<file path="src/rtl/alu_pkg.sv">
// Shared definitions for the ALU command dispatcher: unit codes, compare
// sub-function codes, dispatch FSM states and a one-hot decode helper.
package alu_pkg;

  // Unit select carried in CMD_FUN[3:2]; also drives the downstream output mux.
  typedef enum logic [1:0] {
    UNIT_ARITH = 2'b00,
    UNIT_LOGIC = 2'b01,
    UNIT_CMP   = 2'b10,
    UNIT_SHIFT = 2'b11
  } unit_e;

  // Sub-function codes understood by the compare unit.
  typedef enum logic [1:0] {
    CMP_NOP = 2'b00,
    CMP_EQ  = 2'b01,
    CMP_GT  = 2'b10,
    CMP_LT  = 2'b11
  } cmp_fun_e;

  // Dispatch FSM: wait for a command, pulse the unit enable, flag the result.
  typedef enum logic [1:0] {
    ST_IDLE    = 2'b00,
    ST_ISSUE   = 2'b01,
    ST_CAPTURE = 2'b10
  } disp_state_e;

  // Bit n of the result is set for unit code n (arith, logic, cmp, shift).
  function automatic logic [3:0] unit_onehot(input unit_e unit);
    return 4'b0001 << unit;
  endfunction

endpackage

</file>
<file path="src/rtl/alu_cmd_fifo.sv">
// Synchronous command FIFO. Pointers carry one extra wrap bit so that full
// and empty are distinguished without a separate occupancy counter.
module alu_cmd_fifo #(
  parameter int WIDTH = 36,
  parameter int DEPTH = 4
) (
  input  logic             CLK_CMP,
  input  logic             RST_CMP,
  input  logic             push_i,
  input  logic [WIDTH-1:0] wdata_i,
  input  logic             pop_i,
  output logic [WIDTH-1:0] rdata_o,
  output logic             full_o,
  output logic             empty_o
);

  localparam int AW = $clog2(DEPTH);

  logic [WIDTH-1:0] mem_q [DEPTH];
  logic [AW:0]      wr_ptr_q;
  logic [AW:0]      rd_ptr_q;

  assign empty_o = (wr_ptr_q == rd_ptr_q);
  assign full_o  = (wr_ptr_q[AW] != rd_ptr_q[AW]) &&
                   (wr_ptr_q[AW-1:0] == rd_ptr_q[AW-1:0]);
  assign rdata_o = mem_q[rd_ptr_q[AW-1:0]];

  // Pointer update; a push and a pop in the same cycle both take effect.
  always_ff @(posedge CLK_CMP or negedge RST_CMP) begin
    if (!RST_CMP) begin
      wr_ptr_q <= '0;
      rd_ptr_q <= '0;
    end else begin
      if (push_i && !full_o) wr_ptr_q <= wr_ptr_q + 1'b1;
      if (pop_i && !empty_o) rd_ptr_q <= rd_ptr_q + 1'b1;
    end
  end

  // Storage write.
  // NOTE: the array is deliberately left out of reset; the pointers alone
  // define which entries are valid, and a reset-free array maps to plain RAM.
  always_ff @(posedge CLK_CMP) begin
    if (push_i && !full_o) mem_q[wr_ptr_q[AW-1:0]] <= wdata_i;
  end

endmodule

</file>
<file path="src/rtl/alu_cmd_dispatch.sv">
// ALU command front end: buffers commands, decodes them into a one-hot unit
// enable plus sub-function, holds operands, and flags the result cycle.
// Optional feature macro: ALU_DISP_STATS_EN builds a 16-bit issue counter
// on ISSUE_CNT; without it ISSUE_CNT is tied to zero.
module alu_cmd_dispatch
  import alu_pkg::*;
#(
  parameter int A_width    = 16,
  parameter int B_width    = 16,
  parameter int FIFO_DEPTH = 4
) (
  input  logic               CLK_CMP,
  input  logic               RST_CMP,
  input  logic               CMD_VALID,
  output logic               CMD_READY,
  input  logic [3:0]         CMD_FUN,
  input  logic [A_width-1:0] CMD_A,
  input  logic [B_width-1:0] CMD_B,
  output logic [A_width-1:0] A_OUT,
  output logic [B_width-1:0] B_OUT,
  output logic [1:0]         ALU_FUN_OUT,
  output logic               ARITH_EN,
  output logic               LOGIC_EN,
  output logic               CMP_EN,
  output logic               SHIFT_EN,
  output logic               RES_VALID,
  output logic [1:0]         RES_SEL,
  output logic               BUSY,
  output logic [15:0]        ISSUE_CNT
);

  localparam int FW = 4 + A_width + B_width;

  logic [FW-1:0]      head;
  logic               fifo_full;
  logic               fifo_empty;
  logic               push;
  logic               pop;
  logic [3:0]         head_fun;
  logic [A_width-1:0] head_a;
  logic [B_width-1:0] head_b;

  disp_state_e        state_q, state_d;
  logic [A_width-1:0] a_q;
  logic [B_width-1:0] b_q;
  logic [1:0]         fun_q;
  unit_e              unit_q;
  logic [3:0]         en_q, en_d;
  logic               res_valid_q;
  logic [1:0]         res_sel_q;
  logic               run_q;

  // run_q keeps CMD_READY low while reset is asserted and until the first edge after it.
  assign CMD_READY = run_q && !fifo_full;
  assign push      = CMD_VALID && CMD_READY;

  alu_cmd_fifo #(
    .WIDTH (FW),
    .DEPTH (FIFO_DEPTH)
  ) u_fifo (
    .CLK_CMP (CLK_CMP),
    .RST_CMP (RST_CMP),
    .push_i  (push),
    .wdata_i ({CMD_FUN, CMD_A, CMD_B}),
    .pop_i   (pop),
    .rdata_o (head),
    .full_o  (fifo_full),
    .empty_o (fifo_empty)
  );

  assign head_fun = head[FW-1 -: 4];
  assign head_a   = head[A_width+B_width-1 -: A_width];
  assign head_b   = head[B_width-1:0];

  // Next-state logic; a pop always coincides with entering ISSUE.
  // NOTE: every signal written here gets a default first so no latch is inferred.
  always_comb begin
    state_d = state_q;
    pop     = 1'b0;
    case (state_q)
      ST_IDLE: begin
        if (!fifo_empty) begin
          pop     = 1'b1;
          state_d = ST_ISSUE;
        end
      end
      ST_ISSUE: state_d = ST_CAPTURE;
      ST_CAPTURE: begin
        if (!fifo_empty) begin
          pop     = 1'b1;
          state_d = ST_ISSUE;
        end else begin
          state_d = ST_IDLE;
        end
      end
      default: state_d = ST_IDLE;
    endcase
    en_d = pop ? unit_onehot(unit_e'(head_fun[3:2])) : 4'b0000;
  end

  // State, enables, result flag and held operands.
  // NOTE: non-blocking assignments keep every flop sampling pre-edge values.
  always_ff @(posedge CLK_CMP or negedge RST_CMP) begin
    if (!RST_CMP) begin
      state_q     <= ST_IDLE;
      run_q       <= 1'b0;
      en_q        <= '0;
      res_valid_q <= 1'b0;
      res_sel_q   <= '0;
      a_q         <= '0;
      b_q         <= '0;
      fun_q       <= '0;
      unit_q      <= UNIT_ARITH;
    end else begin
      state_q     <= state_d;
      run_q       <= 1'b1;
      en_q        <= en_d;
      res_valid_q <= (state_q == ST_ISSUE);
      res_sel_q   <= (state_q == ST_ISSUE) ? unit_q : 2'b00;
      if (pop) begin
        a_q    <= head_a;
        b_q    <= head_b;
        fun_q  <= head_fun[1:0];
        unit_q <= unit_e'(head_fun[3:2]);
      end
    end
  end

  assign A_OUT       = a_q;
  assign B_OUT       = b_q;
  assign ALU_FUN_OUT = fun_q;
  assign ARITH_EN    = en_q[0];
  assign LOGIC_EN    = en_q[1];
  assign CMP_EN      = en_q[2];
  assign SHIFT_EN    = en_q[3];
  assign RES_VALID   = res_valid_q;
  assign RES_SEL     = res_sel_q;
  assign BUSY        = !fifo_empty || (state_q != ST_IDLE);

`ifdef ALU_DISP_STATS_EN
  logic [15:0] issue_cnt_q;

  // Count ISSUE cycles; wraps naturally at 16 bits.
  always_ff @(posedge CLK_CMP or negedge RST_CMP) begin
    if (!RST_CMP) issue_cnt_q <= '0;
    else if (state_q == ST_ISSUE) issue_cnt_q <= issue_cnt_q + 16'd1;
  end

  assign ISSUE_CNT = issue_cnt_q;
`else
  assign ISSUE_CNT = 16'h0000;
`endif

endmodule
</file>
<file path="config.mk">
export PLATFORM = ihp-sg13g2
export DESIGN_NAME = alu_cmd_dispatch
export DESIGN_NICKNAME = d
export VERILOG_FILES = /design/src/rtl/alu_pkg.sv /design/src/rtl/alu_cmd_fifo.sv /design/src/rtl/alu_cmd_dispatch.sv
export SDC_FILE = /design/constraint.sdc
export NUM_CORES = 1
export LEC_CHECK = 0
export ABC_AREA = 1
export CAP_MARGIN = 5
export CORE_MARGIN = 25
export CORE_UTILIZATION = 45
export CTS_BUF_LIST = sg13g2_buf_4 sg13g2_buf_8
export CTS_CLUSTER_DIAMETER = 80
export DETAILED_ROUTE_END_ITERATION = 8
export DONT_BUFFER_PORTS = 1
export GPL_TIMING_DRIVEN = 1
export PLACE_DENSITY = 0.66
export SLEW_MARGIN = 40
export SYNTH_ARGS = -nofsm -noshare
export SYNTH_HDL_FRONTEND = slang
export SYNTH_SLANG_ARGS = --single-unit
</file>
<file path="constraint.sdc">
create_clock -name CLK_CMP -period 2.7 [get_ports CLK_CMP]
set_input_delay 0.405 -clock CLK_CMP [delete_from_list [all_inputs] [get_ports CLK_CMP]]
set_output_delay 0.405 -clock CLK_CMP [all_outputs]
set_load 0.02 [all_outputs]
</file>
After elaboration in Yosys (flattened, before gate mapping)
Memories as Yosys holds them, arrays and structs flattened.
Cells that the tools add are included.

word-level totals
  RAM bits = 144
  output and inout port bits = 59
  input port bits = 39
  logic and storage cells = 41
  memories = 1
  bits in registers = 52

memories
  name          depth  width  read ports  clocked after Yosys merged registers in  wr ports  line                source
  u_fifo.mem_q  4      36     1           0                                        1         alu_cmd_fifo.sv:19  logic [WIDTH-1:0] mem_q [DEPTH];

operators by class
  muxes and demuxes = 9
  shift-type cells = 1
  add/sub/neg operators = 2
  reduce and logical (&&, ||, !) cells = 11
  eq/ne operators = 6

operators with widths
  cell                   number
  $add A3 B1 Y3 const B  2
  $pmux W2 S3            1
  $logic_and A1 B1 Y1    5
  $mux W1                5
  $mux W2                2
  $mux W4                1
  $shl A1 B2 Y4 const A  1
  $eq A3 B3 Y1           1
  $eq A2 B1 Y1 const B   1
  $eq A2 B2 Y1           1
  $eq A2 B2 Y1 const B   1
  $logic_not A1 Y1       2
  $logic_not A2 Y1       1
  $ne A2 B2 Y1 const B   1
  $reduce_bool A2 Y1     1
  $reduce_or A2 Y1       1
  $logic_or A1 B1 Y1     1
  $ne A1 B1 Y1           1

Depth between registers and ports, before layout
Gate-level depths: netlist of run 1.

  depth in word-level cells = 8
  gate-level depth with buffers = 10
  gate-level depth less buffers = 7

By module
Synthesis of run 1 repeated with hierarchy kept, for this count alone.

unflattened totals
  cells, all modules = 1051
  area, all modules = 18590.8 µm²

by module, submodules not included
  module            instances  area an instance (µm²)  cells each  sequential area each (µm²)
  alu_cmd_fifo      1          14622.7                 855         7348.3
  alu_cmd_dispatch  1          3968.1                  196         2253.5

Worst setup path before layout of run 1
Ideal clock, no wire load.

  kind = register to output
  start = register u_fifo.rd_ptr_q[0]
  end = output port BUSY
  buffers on the path = 1
  arrival time = 0.715 ns
  stages on the path, launching flop included = 6
  data required time = 2.295 ns
  slack = 1.580 ns
  path through = dfrbpq_1 -> buf_8 -> xnor2_1 -> nand2_2 -> or2_1 -> or3_1

on the way
  cells in the longest elaborated chain, start to end = 3

RTL lines
  item                    line                     source
  from (decl)             alu_cmd_fifo.sv:21       logic [AW:0] rd_ptr_q;
  from (signal assigned)  alu_cmd_fifo.sv:35       if (pop_i && !empty_o) rd_ptr_q <= rd_ptr_q + 1'b1;
  $eq A3 B3 Y1            alu_cmd_fifo.sv:23       assign empty_o = (wr_ptr_q == rd_ptr_q);
  $logic_not A1 Y1        alu_cmd_dispatch.sv:138  assign BUSY = !fifo_empty || (state_q != ST_IDLE);
  $logic_or A1 B1 Y1      alu_cmd_dispatch.sv:138
  to (decl)               alu_cmd_dispatch.sv:28   output logic BUSY,

Every way passes these cells.

Worst setup path after layout of run 1
  start = register u_fifo.rd_ptr_q[1]
  end = memory u_fifo.mem_q[2][27]

on the way
  cells in the longest elaborated chain, start to end = 8

RTL lines
  item                             line                                        source
  $eq A2 B2 Y1 *                   alu_cmd_fifo.sv:25                          (wr_ptr_q[AW-1:0] == rd_ptr_q[AW-1:0]);
  $logic_and A1 B1 Y1 *            alu_cmd_fifo.sv:24                          assign full_o = (wr_ptr_q[AW] != rd_ptr_q[AW]) &&
  $logic_not A1 Y1 *               alu_cmd_fifo.sv:43, alu_cmd_dispatch.sv:54
  $logic_and A1 B1 Y1              alu_cmd_dispatch.sv:54                      assign CMD_READY = run_q && !fifo_full;
  $logic_and A1 B1 Y1              alu_cmd_dispatch.sv:55                      assign push = CMD_VALID && CMD_READY;
  $logic_and A1 B1 Y1 *            alu_cmd_fifo.sv:43                          if (push_i && !full_o) mem_q[wr_ptr_q[AW-1:0]] <= wdata_i;
  $mux W1 *                        alu_cmd_fifo.sv:43
  $mux W1 (not written as such) *  alu_cmd_fifo.sv:43
  to (decl)                        alu_cmd_fifo.sv:19

Every way passes the cells marked *; elsewhere a longest branch is shown, timed or not.

==> results of run 1 <==
==> per-layer routing <==
| metal | routed length, um | vias to the layer above | GRT usage [%] |
|---|---|---|---|
| Metal5 | 21 | - | 0 |
| Metal4 | 863 | 4 | 0.126 |
| Metal3 | 15500 | 150 | 12.5 |
| Metal2 | 17500 | 3213 | 18.7 |
| Metal1 | - | 3730 | - |
==> final timing paths <==
path	cells past startpoint	from	slack, ps	end
worst max-delay path	10	u_fifo.rd_ptr_q[1]	960	u_fifo.mem_q[2][27]
max in group asynchronous	0	RST_CMP	2460	A_OUT[3]
worst min-delay path	0	RST_CMP	200	u_fifo.rd_ptr_q[2]
worst min register to register	1	state_q[1]	270	state_q[1]
worst max register to register	10	u_fifo.rd_ptr_q[1]	960	u_fifo.mem_q[2][27]
min in group CLK_CMP	2	CMD_A[9]	200	u_fifo.mem_q[1][25]
==> cell usage after synthesis <==
master	instances
sg13g2_dfrbpq_1	196
sg13g2_nand2_2	3
sg13g2_a221oi_1	34
sg13g2_nand2b_1	1
sg13g2_o21ai_1	41
sg13g2_nor2b_1	3
sg13g2_tielo	1
sg13g2_buf_1	46
sg13g2_or3_1	1
sg13g2_a21oi_1	2
sg13g2_nor3_1	34
sg13g2_nor2_1	79
sg13g2_nand2_1	334
sg13g2_buf_4	1
sg13g2_tiehi	1
sg13g2_inv_2	1
sg13g2_inv_1	13
sg13g2_nand4_1	4
sg13g2_nand3_1	148
sg13g2_buf_8	25
sg13g2_or2_1	1
sg13g2_buf_2	20
sg13g2_and2_1	2
sg13g2_xor2_1	2
sg13g2_nor3_2	1
sg13g2_xnor2_1	5
==> flip-flops by register name, summed over array words and instances (netlist names) <==
| signal | count |
|---|---|
| RES_VALID | 1 |
| run_q | 1 |
| u_fifo.wr_ptr_q | 3 |
| u_fifo.mem_q | 144 |
| u_fifo.rd_ptr_q | 3 |
| en_q | 4 |
| unit_q | 2 |
| B_OUT | 16 |
| ALU_FUN_OUT | 2 |
| RES_SEL | 2 |
| A_OUT | 16 |
| state_q | 2 |
==> worst max-delay path, stage by stage, from the launching register on <==
cell             delay, ps
sg13g2_dfrbpq_1        290
sg13g2_xnor2_1         160
sg13g2_nand2_2          70
sg13g2_nor2b_1          60
sg13g2_nor3_2          240
sg13g2_buf_2           200
sg13g2_buf_1           140
sg13g2_buf_2           140
sg13g2_buf_1           160
sg13g2_nand3_1          90
sg13g2_nand2_1          50
==> cell type report <==
type / count / area (um2) / area share (%)
tie: 161 / 1170 / 6.29
clock buffer: 49 / 1160 / 6.22
inverter: 14 / 78.0 / 0.420
timing repair buffer: 102 / 748 / 4.02
multi-input combinational: 695 / 5800 / 31.2
clock inverter: 4 / 21.8 / 0.117
sequential: 196 / 9600 / 51.7
==> cell families after synthesis <==
group | share of synthesized area (%)
flops | 57.8
xor+xnor | 0.611
simple gates | 29.0
other cells | 0.0874
buf+inv | 7.21
compound gates | 5.32
==> cell usage in the layout, fill, tap and decap left out, drive strengths merged, types with 16 or more instances in the layout <==
cell type / count
tielo: 16
inv: 18
tiehi: 145
buf: 151
dfrbpq: 196
nor3: 35
o21ai: 41
nand2: 337
nor2: 79
a221oi: 34
nand3: 148
==> where the power goes <==
| group | total, W | switching, W | internal (W) |
|---|---|---|---|
| clock | 0.00214 | 0.000810 | 0.00133 |
| combinational | 0.00270 | 0.00176 | 0.000937 |
| sequential | 0.00636 | 0.000593 | 0.00577 |
==> metrics by stage <==
step	cell area, um2	hold WS (ps)	cells	setup WS (ps)	total power (W)
6_report	18600	197	1221	962	0.0112
4_1_cts	18600	179	1221	963	0.0113
2_1_floorplan	17800	244	1158	1580	0.00831
3_3_place_gp	17400	256	1168	1000	0.00903
5_1_grt	18600	170	1221	803	0.0118
3_5_place_dp	17400	261	1168	993	0.00910
==> impl_summary.txt, run 1 <==
----------------------------------------------------
[Finish]
  Filler cells ... 2124
  Proportion of layout cells with a drive suffix above 1 ... 4.75%
  Final standard cell utilization of the core ... 51.3%
  Number of nets in the layout ... 1258
  Number of diodes ... 0
  Layout Area Growth over Synthesis ... 11.8%

[Floorplanning]
  Floorplan die height ... 242 um
  Ports ... 98
  Chip Width ... 242 um
  Initial cell density of the core ... 45.9%
  # rows ... 50
  Tapcell count ... 0
  Die Footprint ... 58600 um2
  Core outline area ... 36200 um2

[STA]
  Final Max Slew Viols ... 0
  Total count of hold-check failures in the final report ... 0
  Tightest Pin Transition ... 465 ps
  Slew Limit Headroom ... 81.4%
  Final total negative setup slack ... 0 ps
  Clock Skews ... 6.84 ps
  Fmax achieved ... 0.576 GHz
  Setup-failing EPs final ... 0
  Part of the cycle the worst path needs ... 64.4%
  Minimum clock period ... 1740 ps
  Number of max-fanout violations in the final report ... 1
  Setup repair after global routing missed its margin ... no

[Power and ir drop]
  Power Density ... 603 nW/um2
  Leakage power total ... 1170 nW
  Maximum VDD drop ... 15.9 mV

[Detailed routing]
  Vias ... 7097
  Vias per cell ... 5.81
  Number of DRC markers in iteration 0 ... 333
  Remaining routing DRC violations ... 0
  Per-cell routed wire length ... 27.7 um
  Number of detailed-routing iterations run before antenna repair ... 5
  Final Routed Wirelength ... 33900 um
  Remaining antenna violation count ... 0

[Clock tree]
  Clock tree sinks ... 196
  Hold Buf Count CTS ... 0
  Post-CTS clock slew at the launch and capture registers of the worst setup and hold paths ... 30 ps
  TritonCTS clock tree ... built
  Buffer type at the clock tree root ... sg13g2_buf_8
  Inserted Clock Buffers ... 49
  CTS resizes ... 0
  H-tree depth reported by CTS ... 5
  Maximum clock insertion buffer count ... 3
  Number of post-CTS setup repair buffers ... 0
  Clk Latency, worst-skew pair ... 310 ps

[Global route]
  Global-route wire length before repair ... 51300 um
  Global routing usage summed across all routing layers ... 7.66%
  Overflow left after global routing ... 0
  Vias in the first global route ... 7246
  Initial antenna violation count ... 0
  Largest net degree at the start of global routing ... 53

[Yosys]
  Top post-synthesis cells by area ... sg13g2_dfrbpq_1, sg13g2_nand2_1, sg13g2_nand3_1, sg13g2_buf_8, sg13g2_nor2_1
  Post-synthesis sequential area ratio ... 57.8%
  Synth unique cells ... 26
  YS warnings ... 1
  Average cell area after synthesis ... 16.6 um2
  Synthesized netlist cell count ... 999
  Fraction of post-synthesis cell area in the top cell type by area ... 57.8%
  Post-Synthesis Cell Area ... 16600 um2
  Number of register bits inferred by synthesis ... 196
  Library cell with the largest summed area after synthesis ... sg13g2_dfrbpq_1

[Setup path]
  Data arrival, critical path ... 1920 ps
  WP data required ... 2880 ps
  Startpoint type of the worst setup path ... flip-flop
  Critical-path maximum fanout ... 8
  Type of the setup path with the least slack ... flip-flop to flip-flop
  Worst setup EP type ... flip-flop

[Run status]
  Violations in the final reports ... max-fanout violations
  Run status ... complete, but fails checks

[Run]
  Max-capacitance violation count ... 0

[Placement]
  Gpl congestion ... 0.502
  Count of buffers from port buffering ... 0
  Final HPWL from detailed placement ... 25400 um

[Min path]
  Tightest Hold Check Type ... input pin to async pin

----------------------------------------------------
(Power assumes the default switching activity.)
==> inputs of run 2 (changes only) <==
clock period = 1.8 ns   (was 2.7 ns; I/O delays follow)
==> impl_summary.txt, run 2 (synthesis results as in run 1) <==
----------------------------------------------------
[Run status]
  Run status ... complete, but fails checks
  Violations in the final reports ... max-fanout violations

[Floorplanning]
  Die Footprint ... 58600 um2
  # rows ... 50
  Initial cell density of the core ... 45.9%
  Chip Width ... 242 um
  Ports ... 98
  Floorplan die height ... 242 um
  Core outline area ... 36200 um2
  Tapcell count ... 0

[Setup path]
  Launching point of the worst reg2reg path ... u_fifo.rd_ptr_q[1]
  Worst setup EP type ... flip-flop
  Number of buffer and inverter stages on the critical path ... 2
  Startpoint type of the worst setup path ... flip-flop
  Gate family responsible for the most delay along the worst path ... simple AND/OR/NAND/NOR gates
  Crit-path max cell delay ... 270 ps
  Cells along the critical path ... xnor2_1 > nand3_1 > nand4_1 > buf_1 > buf_1 > nand2_1 > nand2_1
  Critical Path Slowest Stage Cell ... sg13g2_dfrbpq_1
  Critical-path maximum fanout ... 8
  WP data required ... 1990 ps
  Data arrival, critical path ... 1680 ps
  Beginning of the critical path ... u_fifo.rd_ptr_q[1]
  Type of the setup path with the least slack ... flip-flop to flip-flop

[Global route]
  Initial antenna violation count ... 0
  Metal2 Usage GRT ... 17.9%
  Largest net degree at the start of global routing ... 53
  Global-route wire length before repair ... 51200 um
  GRT busiest layer ... Metal2
  Vias in the first global route ... 7407
  Metal3 Resource Use GR ... 12.9%
  Global routing usage summed across all routing layers ... 7.63%
  Overflow left after global routing ... 0
  Grt Metal4 use ... 0.163%

[STA]
  Minimum clock period ... 1480 ps
  Min setup slack post-route ... 317 ps
  Final total negative setup slack ... 0 ps
  Slew Limit Headroom ... 83.7%
  Setup repair after global routing missed its margin ... no
  Number of max-fanout violations in the final report ... 1
  Final Max Slew Viols ... 0
  Part of the cycle the worst path needs ... 82.4%
  Clock Skews ... 10.8 ps
  Fin Hold WS ... 61.1 ps
  Tightest Pin Transition ... 409 ps
  Fmax achieved ... 0.674 GHz
  Total count of hold-check failures in the final report ... 0
  Setup-failing EPs final ... 0

[Power and ir drop]
  Proportion of power drawn by flip-flops and latches ... 56.7%
  Leakage power total ... 1170 nW
  Switching power share of the total ... 28.1%
  Internal power component ... 0.0121 W
  Clock group share of total power ... 19.2%
  Maximum VDD drop ... 32.2 mV
  Power Density ... 901 nW/um2
  Net switching power ... 0.00473 W
  Power share of the combinational group ... 24.1%

[Detailed routing]
  Remaining routing DRC violations ... 0
  Final Routed Wirelength ... 33300 um
  Remaining antenna violation count ... 0
  Number of detailed-routing iterations run before antenna repair ... 4
  Vias ... 7151
  Number of DRC markers in iteration 0 ... 306
  Per-cell routed wire length ... 27.0 um
  Vias per cell ... 5.80

[Finish]
  Number of diodes ... 0
  Most used cells in the layout excluding fill and tap cells ... sg13g2_nand2_1, sg13g2_dfrbpq_1, sg13g2_nand3_1, sg13g2_tiehi, sg13g2_buf_1
  Most common cell after layout, fill and taps aside ... sg13g2_nand2_1
  Final standard cell utilization of the core ... 51.7%
  Combined area of the multi-input logic cells ... 5800 um2
  Max FFs per register ... 144
  Proportion of layout cells with a drive suffix above 1 ... 5.60%
  Number of nets in the layout ... 1269
  Filler cells ... 2095
  Area used by sequential logic in the layout ... 9600 um2
  Layout Area Growth over Synthesis ... 12.7%

[Clock tree]
  H-tree depth reported by CTS ... 5
  Number of post-CTS setup repair buffers ... 0
  TritonCTS clock tree ... built
  Clk Latency, worst-skew pair ... 310 ps
  Post-CTS clock slew at the launch and capture registers of the worst setup and hold paths ... 30 ps
  Inserted Clock Buffers ... 49
  Maximum clock insertion buffer count ... 3
  CTS resizes ... 0
  Hold Buf Count CTS ... 0
  Clock tree sinks ... 196
  Buffer type at the clock tree root ... sg13g2_buf_8

[Min path]
  Launch point of the worst hold path ... CMD_B[8]
  Tightest Hold Check Type ... input pin to flip-flop

[Placement]
  Count of buffers from port buffering ... 0
  Gpl congestion ... 0.499
  Post-Place Setup Slack ... 304 ps
  Final HPWL from detailed placement ... 25300 um

[Run]
  Max-capacitance violation count ... 0

----------------------------------------------------
==> run 2: changes by cell type in the layout (fill, tap and decap cells not counted), sizes merged <==
| cell | before | now |
|---|---|---|
| buf | 151 | 162 |
==> run 2: power by group through the flow <==
stage	Clock (W)	Combinational [W]	Sequential (W)
6_report	0.00323	0.00407	0.00956
5_1_grt	0.00346	0.00464	0.00973
4_1_cts	0.00327	0.00409	0.00960
3_5_place_dp	0	0.00407	0.00964
3_3_place_gp	0	0.00401	0.00963
2_1_floorplan	0	0.00313	0.00933
==> run 2: worst reg2reg max path, stage delays in order, from the launching register on <==
cell and delay [ps]:
sg13g2_dfrbpq_1 270, sg13g2_xnor2_1 160, sg13g2_nand3_1 200, sg13g2_nand4_1 130, sg13g2_buf_1 230, sg13g2_buf_1 220
sg13g2_nand2_1 90, sg13g2_nand2_1 50
==> run 2: final cells by class <==
class | instances | area share [%]
Clock buffer | 49 | 6.17
Sequential cell | 196 | 51.3
Multi-Input combinational cell | 695 | 31.0
Clock inverter | 4 | 0.116
Inverter | 14 | 0.417
Timing Repair Buffer | 113 | 4.77
Tie cell | 161 | 6.24
==> run 2: layer usage <==
layer	up-vias	wire, um
Metal5	-	0
Metal4	0	704
Metal3	105	15600
Metal2	3290	17000
Metal1	3756	-
==> run 2: stage by stage <==
step	area [um2]	power (W)	instances
2_1_floorplan	17800	0.0125	1158
3_3_place_gp	17500	0.0136	1179
3_5_place_dp	17500	0.0137	1179
4_1_cts	18700	0.0170	1232
5_1_grt	18700	0.0178	1232
6_report	18700	0.0169	1232
==> run 2: worst paths after layout <==
kind	end	slack [ps]	depth (start not counted)
max reg2reg	u_fifo.mem_q[2][33]	320	7
min	u_fifo.mem_q[0][8]	60	2
max in group asynchronous	A_OUT[12]	1690	0
max	u_fifo.mem_q[2][33]	320	7
min in group asynchronous	en_q[3]	70	0
min reg2reg	state_q[1]	270	1
==> inputs of run 3 (changes only) <==
ABC_AREA = 0   (was 1)
PLACE_DENSITY = 0.67   (was 0.66)
clock period = 1.6 ns   (was 1.8 ns; I/O delays follow)
==> impl_summary.txt, run 3 <==
----------------------------------------------------
[Run status]
  Run status ... complete, but fails checks
  Violations in the final reports ... max-fanout violations

[Setup path]
  Capturing instance or port of the critical path ... u_fifo.mem_q[0][11]
  Cells along the critical path ... xnor2_1 > and3_1 > nor4_2 > buf_2 > buf_2 > mux2_1
  Number of buffer and inverter stages on the critical path ... 2
  WP data required ... 1780 ps
  Critical Path Slowest Stage Cell ... sg13g2_dfrbpq_1
  Critical-path maximum fanout ... 8
  Beginning of the critical path ... u_fifo.wr_ptr_q[0]
  Type of the setup path with the least slack ... flip-flop to flip-flop
  Data arrival, critical path ... 1660 ps
  Startpoint type of the worst setup path ... flip-flop
  Launching point of the worst reg2reg path ... u_fifo.wr_ptr_q[0]
  Worst setup EP type ... flip-flop
  Reg2Reg Capture Point ... u_fifo.mem_q[0][11]
  Crit-path max cell delay ... 230 ps
  Depth of the critical timing path with buffers and inverters included ... 6
  Gate family responsible for the most delay along the worst path ... simple AND/OR/NAND/NOR gates
  Most frequent CP cell ... sg13g2_buf_2
  R2r worst-path depth ... 6
  Register-to-register path setup slack ... 120 ps

[Yosys]
  Top post-synthesis cells by area ... sg13g2_dfrbpq_1, sg13g2_mux2_1, sg13g2_mux4_1, sg13g2_buf_8, sg13g2_buf_16
  Most instantiated library cell after synthesis ... sg13g2_dfrbpq_1
  Top flip-flop cell by instance count after synthesis ... sg13g2_dfrbpq_1
  Synthesized netlist cell count ... 501
  Post-synthesis sequential area ratio ... 61.9%
  Library cell with the largest summed area after synthesis ... sg13g2_dfrbpq_1
  Top cells by instance count after synthesis ... sg13g2_dfrbpq_1, sg13g2_mux2_1, sg13g2_mux4_1, sg13g2_buf_1, sg13g2_buf_8
  Average cell area after synthesis ... 31.0 um2
  Post-Synthesis Cell Area ... 15500 um2
  YS warnings ... 1
  Fraction of post-synthesis cell area in the top cell type by area ... 61.9%
  Number of register bits inferred by synthesis ... 196
  Synth unique cells ... 27

[Clock tree]
  Clk Latency, worst-skew pair ... 310 ps
  Inserted Clock Buffers ... 49
  TritonCTS clock tree ... built
  Number of post-CTS setup repair buffers ... 0
  H-tree depth reported by CTS ... 5
  Hold Buf Count CTS ... 0
  Clock tree sinks ... 196
  Maximum clock insertion buffer count ... 3
  CTS resizes ... 0
  Buffer type at the clock tree root ... sg13g2_buf_8
  Post-CTS clock slew at the launch and capture registers of the worst setup and hold paths ... 30 ps

[Finish]
  Post-layout instance area ... 17500 um2
  Final standard cell utilization of the core ... 52.1%
  Most common cell after layout, fill and taps aside ... sg13g2_dfrbpq_1
  Proportion of layout cells with a drive suffix above 1 ... 11.3%
  Filler cells ... 1709
  Number of diodes ... 0
  Max FFs per register ... 144
  Layout Area Growth over Synthesis ... 12.7%
  Number of nets in the layout ... 752
  Most used cells in the layout excluding fill and tap cells ... sg13g2_dfrbpq_1, sg13g2_mux2_1, sg13g2_tiehi, sg13g2_buf_8, sg13g2_mux4_1

[STA]
  Part of the cycle the worst path needs ... 92.3%
  Final total negative setup slack ... 0 ps
  Minimum clock period ... 1480 ps
  Fin Hold WS ... 47.0 ps
  Clock Skews ... 9.30 ps
  Number of max-fanout violations in the final report ... 1
  Slew Limit Headroom ... 80.6%
  Fmax achieved ... 0.677 GHz
  Setup repair after global routing missed its margin ... no
  Tightest Pin Transition ... 487 ps
  Final Max Slew Viols ... 0
  Setup-failing EPs final ... 0
  Total count of hold-check failures in the final report ... 0

[Global route]
  Overflow left after global routing ... 0
  Initial antenna violation count ... 0
  Largest net degree at the start of global routing ... 53
  Vias in the first global route ... 4922
  Global-route wire length before repair ... 38100 um
  Global routing usage summed across all routing layers ... 6.18%

[Floorplanning]
  Die Footprint ... 55500 um2
  Chip Width ... 236 um
  Initial cell density of the core ... 46.3%
  Ports ... 98
  Tapcell count ... 0
  Core outline area ... 33500 um2
  Floorplan die height ... 236 um
  # rows ... 48

[Detailed routing]
  Vias ... 4322
  Number of detailed-routing iterations run before antenna repair ... 4
  Per-cell routed wire length ... 35.6 um
  Amount of wire on Metal4 after detailed routing ... 39 um
  Remaining routing DRC violations ... 0
  Remaining antenna violation count ... 0
  Final Routed Wirelength ... 25400 um
  Number of DRC markers in iteration 0 ... 141
  Vias per cell ... 6.04
  Metal2 layer wirelength in the final routing ... 13400 um
  Detailed-routed wire length on Metal3 ... 11900 um

[Min path]
  Tightest Hold Check Type ... input pin to async pin

[Power and ir drop]
  Leakage power total ... 1130 nW
  Power Density ... 1120 nW/um2
  Maximum VDD drop ... 11.3 mV
  Overall power ... 0.0195 W

[Run]
  Max-capacitance violation count ... 0

[Placement]
  Count of buffers from port buffering ... 0
  Post-Place Cell Area ... 16300 um2
  Gpl congestion ... 0.513
  Final HPWL from detailed placement ... 18400 um

----------------------------------------------------
==> run 3: worst min path at each step <==
| stage | startpoint | endpoint | slack [ps] | cells past startpoint |
|---|---|---|---|---|
| CTS | CMD_A[5] | u_fifo.mem_q[1][21] | 40 | 1 |
| global route | CMD_A[4] | u_fifo.mem_q[2][20] | 30 | 1 |
| global placement | state_q[1] | state_q[1] | 270 | 1 |
| finish | RST_CMP | B_OUT[4] | 50 | 0 |
| detailed placement | unit_q[1] | RES_SEL[1] | 260 | 1 |
| floorplan | state_q[1] | state_q[1] | 250 | 1 |
==> run 3: logic make-up after synthesis <==
| logic type | synth area share, % |
|---|---|
| AO/OA/AOI/OAI | 0.117 |
| XOR/XNOR | 0.842 |
| buffers and inverters | 5.39 |
| flip-flops | 61.9 |
| multiplexers | 29.8 |
| other | 0.0936 |
| AND/OR/NAND/NOR | 1.86 |
==> run 3: per-stage QoR <==
| step | cells | setup slack, ps |
|---|---|---|
| 6_report | 715 | 123 |
| 4_1_cts | 715 | 129 |
| 3_3_place_gp | 662 | 176 |
| 3_5_place_dp | 662 | 142 |
| 2_1_floorplan | 660 | 438 |
| 5_1_grt | 715 | 35.5 |
==> run 3: final cells by class <==
class | instances | area [um2] | area share (%)
flip-flops and latches | 196 | 9600 | 54.9
repair buffers | 49 | 455 | 2.61
multi-input cells | 252 | 5060 | 28.9
inverters | 4 | 21.8 | 0.125
clock buffers | 49 | 1160 | 6.61
clock inverters | 4 | 21.8 | 0.125
tie cells | 161 | 1170 | 6.68
==> run 3: routing by layer <==
metal / global-route usage [%] / share of wire, % / vias to the layer above
Metal1: - / - / 2275
Metal2: 14.6 / 53 / 2038
Metal3: 10.5 / 47 / 9
Metal4: 0 / 0.15 / 0
Metal5: 0 / 0 / -
==> run 3: where the power goes <==
part	internal, W	switching [W]
Sequential	0.0100	0.00117
Clock	0.00225	0.00135
Combinational	0.00309	0.00162
Total	0.0154	0.00414
